===== config.mk =====
export PLATFORM = ihp-sg13g2
export DESIGN_NAME = data_mem_arbiter
export DESIGN_NICKNAME = d
export VERILOG_FILES = /design/src/rtl/data_mem_arbiter.sv
export SDC_FILE = /design/constraint.sdc
export NUM_CORES = 1
export LEC_CHECK = 0
export ABC_AREA = 0
export ABC_CLOCK_PERIOD_IN_PS = 3000
export BUFFER_PORTS_ARGS = -buffer_cell sg13g2_buf_2
export CAP_MARGIN = 25
export CORE_ASPECT_RATIO = 0.8
export CORE_MARGIN = 18
export CORE_UTILIZATION = 50
export CTS_BUF_LIST = sg13g2_buf_8
export DETAILED_ROUTE_END_ITERATION = 8
export PLACE_DENSITY = 0.81
export RECOVER_POWER = 25
export SYNTH_ARGS = -nofsm -noshare
export SYNTH_HDL_FRONTEND = slang
export SYNTH_SLANG_ARGS = --single-unit

===== constraint.sdc =====
create_clock -name clk -period 3 [get_ports clk]
set_clock_uncertainty 0.1 [all_clocks]
set_input_delay 0.6 -clock clk [delete_from_list [all_inputs] [get_ports clk]]
set_output_delay 0.6 -clock clk [all_outputs]
set_load 0.02 [all_outputs]

===== src/rtl/data_mem_arbiter.sv =====
// -----------------------------------------------------------------------------
// data_mem_arbiter
//
// Purpose
//   Shares one synchronous data memory between two requesters: port 0 (core)
//   and port 1 (loader/DMA). Only one transaction is in flight at a time. The
//   controller steps through IDLE -> ISSUE (-> WAIT for reads) -> IDLE.
//
// Handshake
//   A requester raises reqN with weN/addrN/wdataN and holds them stable until
//   it sees gntN. The request is sampled and latched in IDLE. gntN pulses for
//   one cycle in ISSUE, which is the cycle the memory strobe is driven. Once
//   latched, the transaction completes even if reqN drops. A read returns
//   rvalidN for one cycle in WAIT, with rdataN taken directly from readData.
//   rdataN then holds that value until the next rvalidN.
//
// Configuration
//   DMEM_ARB_FIXED_PRIO_EN  defined   : fixed priority, port 0 wins ties and
//                                       no pointer register is built.
//                           undefined : round-robin. On a tie, the port not
//                                       granted last wins. The pointer moves
//                                       only on a grant.
//
// Ports
//   clk                 in   single clock, rising edge
//   reset               in   asynchronous, active-low reset
//   req0/req1           in   access requests
//   we0/we1             in   1 = write, 0 = read
//   addr0/addr1         in   word addresses   [ADDRW-1:0]
//   wdata0/wdata1       in   write data       [DATAW-1:0]
//   gnt0/gnt1           out  one-cycle grant pulse (ISSUE)
//   rvalid0/rvalid1     out  one-cycle read-data-valid pulse (WAIT)
//   rdata0/rdata1       out  read data per requester
//   busy                out  high in any state other than IDLE
//   memRead/memWrite    out  memory strobes, only ever high in ISSUE
//   address             out  memory address (holds last latched value)
//   writeData           out  memory write data (holds last latched value)
//   readData            in   memory read data, valid one cycle after memRead
//   state_dbg           out  current FSM state encoding (debug visibility)
// -----------------------------------------------------------------------------
module data_mem_arbiter #(
  parameter int ADDRW = 5,
  parameter int DATAW = 32
) (
  input  logic             clk,
  input  logic             reset,
  input  logic             req0,
  input  logic             req1,
  input  logic             we0,
  input  logic             we1,
  input  logic [ADDRW-1:0] addr0,
  input  logic [ADDRW-1:0] addr1,
  input  logic [DATAW-1:0] wdata0,
  input  logic [DATAW-1:0] wdata1,
  output logic             gnt0,
  output logic             gnt1,
  output logic             rvalid0,
  output logic             rvalid1,
  output logic [DATAW-1:0] rdata0,
  output logic [DATAW-1:0] rdata1,
  output logic             busy,
  output logic             memRead,
  output logic             memWrite,
  output logic [ADDRW-1:0] address,
  output logic [DATAW-1:0] writeData,
  input  logic [DATAW-1:0] readData,
  output logic [1:0]       state_dbg
);

  typedef enum logic [1:0] {
    IDLE  = 2'd0,
    ISSUE = 2'd1,
    WAIT  = 2'd2
  } state_t;

  state_t             state_q, state_d;
  logic               winner_q, winner_d;   // 0 = port 0, 1 = port 1
  logic               we_q, we_d;
  logic [ADDRW-1:0]   addr_q, addr_d;
  logic [DATAW-1:0]   wdata_q, wdata_d;
  logic [DATAW-1:0]   rdata0_q, rdata0_d;
  logic [DATAW-1:0]   rdata1_q, rdata1_d;
  logic               arb_win;              // port that wins this IDLE cycle

  // ---------------------------------------------------------------------------
  // Arbitration
  // ---------------------------------------------------------------------------
`ifdef DMEM_ARB_FIXED_PRIO_EN
  // Port 0 always wins. Port 1 wins only when it requests alone.
  assign arb_win = ~req0;
`else
  logic last_q, last_d;                     // id granted most recently

  always_comb begin
    arb_win = 1'b0;
    if (req0 && req1) begin
      // On a tie, the port that was not granted last wins.
      arb_win = ~last_q;
    end else begin
      // A lone requester wins regardless of the pointer.
      arb_win = ~req0;
    end
  end

  // The pointer moves only when a grant is actually issued.
  always_comb begin
    last_d = last_q;
    if (state_q == ISSUE) begin
      last_d = winner_q;
    end
  end

  // Reset value 1 makes port 0 the first tie winner.
  always_ff @(posedge clk or negedge reset) begin
    if (!reset) begin
      last_q <= 1'b1;
    end else begin
      last_q <= last_d;
    end
  end
`endif

  // ---------------------------------------------------------------------------
  // FSM next state and transaction latch
  // ---------------------------------------------------------------------------
  always_comb begin
    state_d  = state_q;
    winner_d = winner_q;
    we_d     = we_q;
    addr_d   = addr_q;
    wdata_d  = wdata_q;
    unique case (state_q)
      IDLE: begin
        if (req0 || req1) begin
          winner_d = arb_win;
          we_d     = arb_win ? we1    : we0;
          addr_d   = arb_win ? addr1  : addr0;
          wdata_d  = arb_win ? wdata1 : wdata0;
          state_d  = ISSUE;
        end
      end
      ISSUE: begin
        // A write finishes at the edge that ends ISSUE. A read still needs
        // the registered memory output, so it waits one more cycle.
        state_d = we_q ? IDLE : WAIT;
      end
      WAIT: begin
        state_d = IDLE;
      end
      default: begin
        state_d = IDLE;
      end
    endcase
  end

  // ---------------------------------------------------------------------------
  // Outputs
  // ---------------------------------------------------------------------------
  always_comb begin
    gnt0     = 1'b0;
    gnt1     = 1'b0;
    rvalid0  = 1'b0;
    rvalid1  = 1'b0;
    memRead  = 1'b0;
    memWrite = 1'b0;
    if (state_q == ISSUE) begin
      gnt0     = ~winner_q;
      gnt1     = winner_q;
      memWrite = we_q;
      memRead  = ~we_q;
    end
    if (state_q == WAIT) begin
      rvalid0 = ~winner_q;
      rvalid1 = winner_q;
    end
  end

  // Read data passes straight through during the valid pulse and is captured
  // there. This lets rdataN hold its value between pulses.
  always_comb begin
    rdata0_d = rdata0_q;
    rdata1_d = rdata1_q;
    if (rvalid0) begin
      rdata0_d = readData;
    end
    if (rvalid1) begin
      rdata1_d = readData;
    end
  end

  assign rdata0    = rdata0_d;
  assign rdata1    = rdata1_d;
  assign address   = addr_q;
  assign writeData = wdata_q;
  assign busy      = (state_q != IDLE);
  assign state_dbg = state_q;

  // ---------------------------------------------------------------------------
  // State registers
  // ---------------------------------------------------------------------------
  // An asynchronous reset drops any in-flight transaction. The state returns
  // to IDLE, so no grant or valid can follow for it.
  always_ff @(posedge clk or negedge reset) begin
    if (!reset) begin
      state_q  <= IDLE;
      winner_q <= 1'b0;
      we_q     <= 1'b0;
      addr_q   <= '0;
      wdata_q  <= '0;
      rdata0_q <= '0;
      rdata1_q <= '0;
    end else begin
      state_q  <= state_d;
      winner_q <= winner_d;
      we_q     <= we_d;
      addr_q   <= addr_d;
      wdata_q  <= wdata_d;
      rdata0_q <= rdata0_d;
      rdata1_q <= rdata1_d;
    end
  end

  // ---------------------------------------------------------------------------
  // Structural properties
  // ---------------------------------------------------------------------------
`ifndef SYNTHESIS
  a_strobe_excl : assert property (@(posedge clk) disable iff (!reset)
    !(memRead && memWrite));
  a_gnt_excl    : assert property (@(posedge clk) disable iff (!reset)
    !(gnt0 && gnt1));
  a_rvalid_excl : assert property (@(posedge clk) disable iff (!reset)
    !(rvalid0 && rvalid1));
`endif

endmodule


=== After elaboration in Yosys (flattened, before gate mapping) ===
Cells that the tools add are included.

* Input port bits: 112
* Bits in read-only memories: 0
* Memories: 0
* Latch bits: 0
* Bits in writable memories: 0
* Flip-flop bits (word level): 106
* Logic and storage cells: 35

* Multiplexer cells: 15
* Bitwise gates (word level): 4
* Add/subtract/negate cells: 0
* Div/mod/pow operators: 0
* Reductions and logical operators: 5
* Eq/ne operators: 3
* Shifts and indexed selects: 0
* Order comparisons: 0
* Multipliers: 0

{| class="wikitable"
|+ Operators with widths
! cell !! number
|-
| 32-bit two-way mux || 3
|-
| 1-bit two-way mux || 8
|-
| 5-bit two-way mux || 1
|-
| 2-bit two-way mux || 2
|-
| 1-bit NOT || 4
|-
| 2-bit one-hot mux with 2 select lines || 1
|-
| 2-bit by 1-bit == test with 1-bit output, second input constant || 1
|-
| 2-bit == test, second input constant || 1
|-
| 2-bit logical NOT || 1
|-
| 2-bit != test, second input constant || 1
|-
| 2-bit AND reduction || 1
|-
| 2-bit nonzero test || 1
|-
| 1-bit logical AND || 1
|-
| 1-bit logical OR || 1
|}

=== Depth between registers and ports, before layout ===
Gate-level depths: netlist of the first run.

* Depth after elaboration: 3
* Depth in mapped cells: 6

=== Worst setup path before layout of the first run ===
Ideal clock, no wire load.

* Path type: register to output
* Start: register state_q[1] (netlist: state_dbg[1])
* End: output port rdata0[22]
* Arrival time: 0.900 ns
* Required time: 2.300 ns
* Cell stages (with the launch flop): 6
* Path buffers: 2
* Slack: 1.400 ns
* Cell sequence: dfrbpq_1 -> nor2b_2 -> and2_2 -> buf_16 -> buf_16 -> mux2_1

* Longest elaborated chain between the ends: 3

{| class="wikitable"
|+ Ends and longest elaborated chain
! element !! line !! text
|-
| start, declared || 76 || <nowiki>state_t state_q, state_d;</nowiki>
|-
| start signal, assigned || 213 || <nowiki>state_q <= state_d;</nowiki>
|-
| 2-bit == test || 172 || <nowiki>if (state_q == WAIT) begin</nowiki>
|-
| 1-bit two-way mux || 172 ||
|-
| via rvalid0 || 57 || <nowiki>output logic rvalid0,</nowiki>
|-
| 32-bit two-way mux || 183 || <nowiki>if (rvalid0) begin</nowiki>
|-
| end, declared || 59 || <nowiki>output logic [DATAW-1:0] rdata0,</nowiki>
|}

The timed path passes the listed nets, and every way through them passes these cells.

=== Final worst setup path of the first run ===
* Start: register state_q[1] (netlist: state_dbg[1])
* End: output port rdata1[17]

* Longest elaborated chain between the ends: 3

{| class="wikitable"
|+ Ends and longest elaborated chain
! element !! line !! text
|-
| 2-bit == test || 172 ||
|-
| 1-bit two-way mux || 172 ||
|-
| 32-bit two-way mux || 186 || <nowiki>if (rvalid1) begin</nowiki>
|-
| end, declared || 60 || <nowiki>output logic [DATAW-1:0] rdata1,</nowiki>
|}

Every way passes these cells.

==> impl_results.md, run 1 <==
- Status: finished with violations
- Failing checks: fanout limit
- Root Driver: buf_8
- Yosys warning total: 1
- Avg WL per Cell: 30.6 µm
- Seq/Total Area, Yosys: 56.3%
- IO buf count: 221
- Power per cell area: 526 mW/mm²
- Final WL: 21500 µm
- CTS tree: done
- # DRC: 0
- Total negative slack: 0 ns
- Final design utilization: 64.3%
- Slew @ Worst Pin: 0.255 ns
- Fmax: 440 MHz
- # fillers: 887
- Inserted Diodes: 0
- Max-slew violations: 0
- RR Endpoint: rdata1_q[17]$_DFF_PN0_
- Largest net degree at the start of global routing: 17
- Place WS: 0.996 ns
- Vias in the first global route: 4509
- #FFs+latches synth: 106
- Fraction of layout cells with a size suffix above 1: 34.6%
- CP endpoint kind: output port
- Initial DRC Count: 247
- Hold endpoint: writeData[6]$_DFFE_PN0P_
- RSZ-0062 raised after global routing: false
- Number of vias after detailed routing: 4242
- Data arrival time of the worst path: 1.57 ns
- Die Height: 157 µm
- Post-CTS Hold Buffers: 0
- CTS resizes: 0
- Reg2reg setup slack: 1.55 ns
- Placer's final routability congestion estimate: 0.581
- Syn Nets: 538
- CTS Buffer Depth: 2
- Relative slew slack: 89.8%
- Final hold slack: 0.200 ns
- Post-route minimum period: 2.27 ns
- Placed Instance Area: 0.0110 mm²
- Clock insertion delay at the later pin of the skew report: 0.23 ns
- Crit path required time: 2.30 ns
- Initial antenna violation count: 0
- Hold path depth: 2
- Commonest non-fill, non-tap cell in the layout: buf_2
- LEAKAGE: 473 nW
- CTS H-tree depth: 4
- FP Rows: 31
- Peak VDD IR: 0.00522 V
- Postcts setup bufs: 0
- Num CTS Buffers: 17
- WS Path Type: flip-flop to output port
- Yosys top cell area share: 56.3%
- Final #Nets: 810
- Synth Cell Area: 0.00922 mm²
- Final Cycle Share: 75.7%
- Post-DP HPWL: 17800 µm
- Antenna-violating nets left: 0
- Max-fanout violation count: 1
- Final setup violation count: 0
- Cell variety after synth: 22
- Final setup margin: 0.728 ns
- Post-Syn Instances: 426
- Tap cell count: 0
- Critical Path Fanout Max: 8
- Via density per instance: 6.04
- DR pass1 iterations: 4
- Final Cell Area: 0.0114 mm²
- Max-cap viol count: 0
- Yosys top cell by area: dfrbpq_1
- Initial core utilization: 52.0%
- Worst hold start: writeData[6]$_DFFE_PN0P_
- Final hold violation count: 0
- Clk slew on worst S/H paths: 0.03 ns
- Die span in x: 188 µm
- GR Overflow Total: 0
- R2R depth: 5
- Top cells by area, synth: dfrbpq_1 (56%), mux2_1 (12%), a221oi_1 (6.0%)
- Synthesis-to-finish area growth: 23.6%
- First-pass GRT wire length: 32800 µm
- Worst r2r src: state_dbg[1]$_DFFE_PN0P_
- Syn_area_per_cell: 21.6 µm²
- All-layer global routing usage: 9.75%
- Die ar.: 0.0296 mm²
- Startpoint Class: flip-flop
- Core area: 0.0177 mm²
- Hold WC Path Type: flip-flop to flip-flop
- Num ports: 222
- Commonest non-fill, non-tap cells in the layout: buf_2 (220), dfrbpq_1 (106), buf_1 (75)
- Clock sinks: 106
## power breakdown
| group | switching, mW | total, mW | internal, mW |
|---|---|---|---|
| clock network | 0.335 | 0.754 | 0.419 |
| registers | 0.185 | 3.05 | 2.87 |
| logic | 1.27 | 2.18 | 0.910 |
## flip-flops by register name, indices dropped and copies added, names as in the netlist
name	count
rdata1_q	32
we_q	1
address	5
rdata0_q	32
state_dbg	2
last_q	1
winner_q	1
writeData	32
## stage by stage
step	instances	total power [mW]
floorplan	426	4.42
global placement	679	5.20
detailed placement	679	5.26
CTS	702	6.03
global route	702	6.28
finish	702	5.99
## how the worst max path moves through the flow
stage	depth (start not counted)	endpoint	from
detailed placement	6	rdata0[22]	state_dbg[1]$_DFFE_PN0P_
global route	6	rdata1[17]	state_dbg[1]$_DFFE_PN0P_
CTS	6	rdata0[28]	state_dbg[1]$_DFFE_PN0P_
global placement	6	rdata0[24]	state_dbg[1]$_DFFE_PN0P_
floorplan	5	rdata0[22]	state_dbg[1]$_DFFE_PN0P_
finish	6	rdata1[17]	state_dbg[1]$_DFFE_PN0P_
## logic make-up (layout without fill, tap and decap cells)
family,after synthesis,count (layout),synth area share [%]
AO/OA/AOI/OAI,115,115,14.3
buffers and inverters,86,362,11.2
flip-flops,106,106,56.3
multiplexers,64,64,12.7
AND/OR/NAND/NOR,55,55,5.55
## critical path, cell delays in order (launching register included)
cell and delay (ns):
dfrbpq_1 0.22, nor2b_1 0.15, nand2_1 0.22, buf_1 0.23, buf_1 0.20, mux2_1 0.20, buf_2 0.12
## synthesized netlist by cell type
library cell    n
dfrbpq_1      106
mux2_1         61
and2_1         44
inv_1          43
a221oi_1       38
a22oi_1        38
o21ai_1        38
buf_2          18
buf_8           8
buf_16          7
buf_4           7
mux2_2          3
nand2_2         3
buf_1           2
nor2_1          2
nor2b_2         2
a21oi_1         1
and2_2          1
inv_4           1
nor2_2          1
nor3_1          1
or2_1           1
## layout make-up
type | instances | area [µm²] | area share (%)
Clock buffer | 17 | 401 | 3.52
Clock inverter | 6 | 32.7 | 0.287
Inverter | 44 | 245 | 2.15
Multi-Input combinational cell | 234 | 2980 | 26.2
Sequential cell | 106 | 5190 | 45.6
Timing Repair Buffer | 295 | 2540 | 22.3
## per-layer routing
layer   GRT usage [%]  wire length (µm)  share of wire (%)  up-vias
Metal4          0.188               591                2.7        0
Metal5              0                 0                  0        -
Metal3           14.2              8790                 41       96
Metal2           26.3             12100                 56     1994
Metal1              -                 -                  -     2152
Power figures use the tool's default switching activity.
==> run 2, diff against run 1 <==
ABC_AREA = 1   (was 0)
ABC_CLOCK_PERIOD_IN_PS = 1900   (was 3000)
CORE_UTILIZATION = 46   (was 50)
PLACE_DENSITY = 0.78   (was 0.81)
clock period = 1.9 ns   (was 3 ns; I/O delays follow)
==> impl_results.md, run 2 <==
- Final hold violation count: 0
- RSZ-0062 raised after global routing: false
- Yosys warning total: 1
- Clock insertion delay at the later pin of the skew report: 0.23 ns
- Initial DRC Count: 201
- Hold WC Path Type: flip-flop to flip-flop
- Slew @ Worst Pin: 0.255 ns
- Cell with the most instances after synthesis: nand2_1
- CP endpoint kind: output port
- Total negative slack: 0 ns
- Fraction of layout cells with a size suffix above 1: 33.3%
- Cell variety after synth: 16
- Die ar.: 0.0320 mm²
- Crit path required time: 1.42 ns
- GR Overflow Total: 0
- Placed Instance Area: 0.0112 mm²
- Final #Nets: 986
- All-layer global routing usage: 8.57%
- Final Cycle Share: 92.6%
- DR pass1 iterations: 4
- Post-Syn Instances: 591
- Tap cell count: 0
- Largest net degree at the start of global routing: 17
- Seq/Total Area, Yosys: 55.5%
- WS Path Type: flip-flop to output port
- Power per cell area: 824 mW/mm²
- Core area: 0.0198 mm²
- Placer's final routability congestion estimate: 0.564
- Max-slew violations: 0
- Data arrival time of the worst path: 1.28 ns
- Top cells by area, synth: dfrbpq_1 (56%), nand2_1 (11%), nand3_1 (7.4%)
- CTS tree: done
- Initial antenna violation count: 0
- Number of vias after detailed routing: 4467
- Final setup violation count: 0
- Vias in the first global route: 4634
- IO buf count: 221
- Power share of the clock group: 12.2%
- Post-DP HPWL: 17300 µm
- Status: finished with violations
- Combinational power share: 37.5%
- Metal2 Track Usage GR: 22.5%
- Clock sinks: 106
- Avg WL per Cell: 23.5 µm
- First-pass GRT wire length: 31300 µm
- Num ports: 222
- Fmax: 569 MHz
- Final WL: 20600 µm
- Startpoint Class: flip-flop
- CTS H-tree depth: 4
- Via density per instance: 5.09
- Post-CTS Hold Buffers: 0
- Num CTS Buffers: 17
- #FFs+latches synth: 106
- Ys flop type: dfrbpq_1
- Root Driver: buf_8
- Commonest non-fill, non-tap cells in the layout: buf_2 (224), nand2_1 (140), inv_1 (117)
- Critical Path Fanout Max: 8
- Most frequent cells after synthesis: nand2_1 (140), inv_1 (111), dfrbpq_1 (106), nand3_1 (76), o21ai_1 (65)
- Commonest non-fill, non-tap cell in the layout: buf_2
- Grt Metal4 use: 0%
- Antenna-violating nets left: 0
- Yosys top cell area share: 55.5%
- Syn Nets: 703
- Synthesis-to-finish area growth: 25.3%
- Peak VDD IR: 0.00927 V
- Relative slew slack: 89.8%
- Post-route minimum period: 1.76 ns
- Initial core utilization: 47.2%
- Inserted Diodes: 0
- FP Rows: 33
- Max-cap viol count: 0
- Final Cell Area: 0.0117 mm²
- Die Height: 164 µm
- Busiest grt layer: Metal2
- LEAKAGE: 569 nW
- Internal power consumption: 6.57 mW
- Sequential cell fraction of total power: 50.3%
- Sw Pwr: 3.08 mW
- Failing checks: fanout limit
- Synth Cell Area: 0.00935 mm²
- Switching share of total power: 32.0%
- # DRC: 0
- Max-fanout violation count: 1
- GR Metal3 Demand/Resource: 13.0%
- Yosys top cell by area: dfrbpq_1
- Clk slew on worst S/H paths: 0.03 ns
- Syn_area_per_cell: 15.8 µm²
- CTS Buffer Depth: 2
- Die span in x: 195 µm
[run 2: changes by cell type after synthesis, moves of 6 or more]
cell and delta:
buf_4 +6, mux2_1 -61, a221oi_1 -38, o21ai_1 +27, buf_2 -8, and2_1 -44, inv_1 +68, a22oi_1 -38
nand2_1 +140, nand2_2 +41, nand3_1 +76
[run 2: metal layers]
layer	part of all wire (%)	routed length [µm]	vias up
Metal4	1.6	331	0
Metal1	-	-	2457
Metal2	56	11600	1958
Metal5	0	0	-
Metal3	42	8630	52
[run 2: metrics by stage]
step / hold slack [ns] / setup slack (ns) / cells / util, % / power (mW)
finish: 0.191 / 0.141 / 878 / 59.1 / 9.65
detailed placement: 0.184 / 0.309 / 849 / 56.7 / 8.54
global placement: 0.182 / 0.405 / 849 / 56.7 / 8.45
floorplan: 0.157 / 0.607 / 591 / - / 7.23
global route: 0.203 / 0.00731 / 878 / 59.1 / 10.2
CTS: 0.194 / 0.0487 / 872 / 58.9 / 9.75
[run 2: power by group through the flow]
stage	clock (mW)	sequential (mW)	combinational, mW
floorplan	0	5.06	2.17
global placement	0	4.86	3.59
detailed placement	0	4.90	3.64
CTS	1.21	4.87	3.67
global route	1.30	4.93	3.97
finish	1.18	4.86	3.62
[run 2: final timing paths]
| path | startpoint | end | slack (ns) | cells after the start |
|---|---|---|---|---|
| max in group asynchronous | reset | rdata1_q[12]$_DFF_PN0_ | 0.81 | 3 |
| worst max-delay path | state_dbg[1]$_DFFE_PN0P_ | rdata1[17] | 0.14 | 8 |
| worst min-delay path | writeData[0]$_DFFE_PN0P_ | writeData[0]$_DFFE_PN0P_ | 0.19 | 2 |
| worst min register to register | writeData[0]$_DFFE_PN0P_ | writeData[0]$_DFFE_PN0P_ | 0.19 | 2 |
| min in group asynchronous | reset | writeData[23]$_DFFE_PN0P_ | 0.36 | 1 |
| worst max register to register | state_dbg[0]$_DFFE_PN0P_ | writeData[1]$_DFFE_PN0P_ | 0.51 | 8 |
[run 2: repair_timing]
item	CTS	global route
gates resized for setup	0	1
endpoints found under the setup margin	0	8
setup buffers	0	6
[run 2: layout make-up]
cell class	instances	area, µm²
timing repair buffer	300	2590
sequential	106	5190
clock buffer	17	401
fill	1128	8100
multi-input combinational	335	2860
clock inverter	6	32.7
inverter	114	637
[run 2: worst max-delay path: stages, from the launching register on]
cell	delay, ns
dfrbpq_1	0.21
inv_2	0.04
nor2_2	0.07
nand2_2	0.08
buf_4	0.10
buf_1	0.12
buf_1	0.15
o21ai_1	0.14
buf_2	0.14
[run 2: cells by family (layout without fill, tap and decap cells)]
family	Yosys count	in the layout	synth area share [%]
DFF	106	106	55.5
AOI/OAI and AO/OA	66	66	6.44
buffers and inverters	150	437	13.8
and+or+nand+nor	269	269	24.2
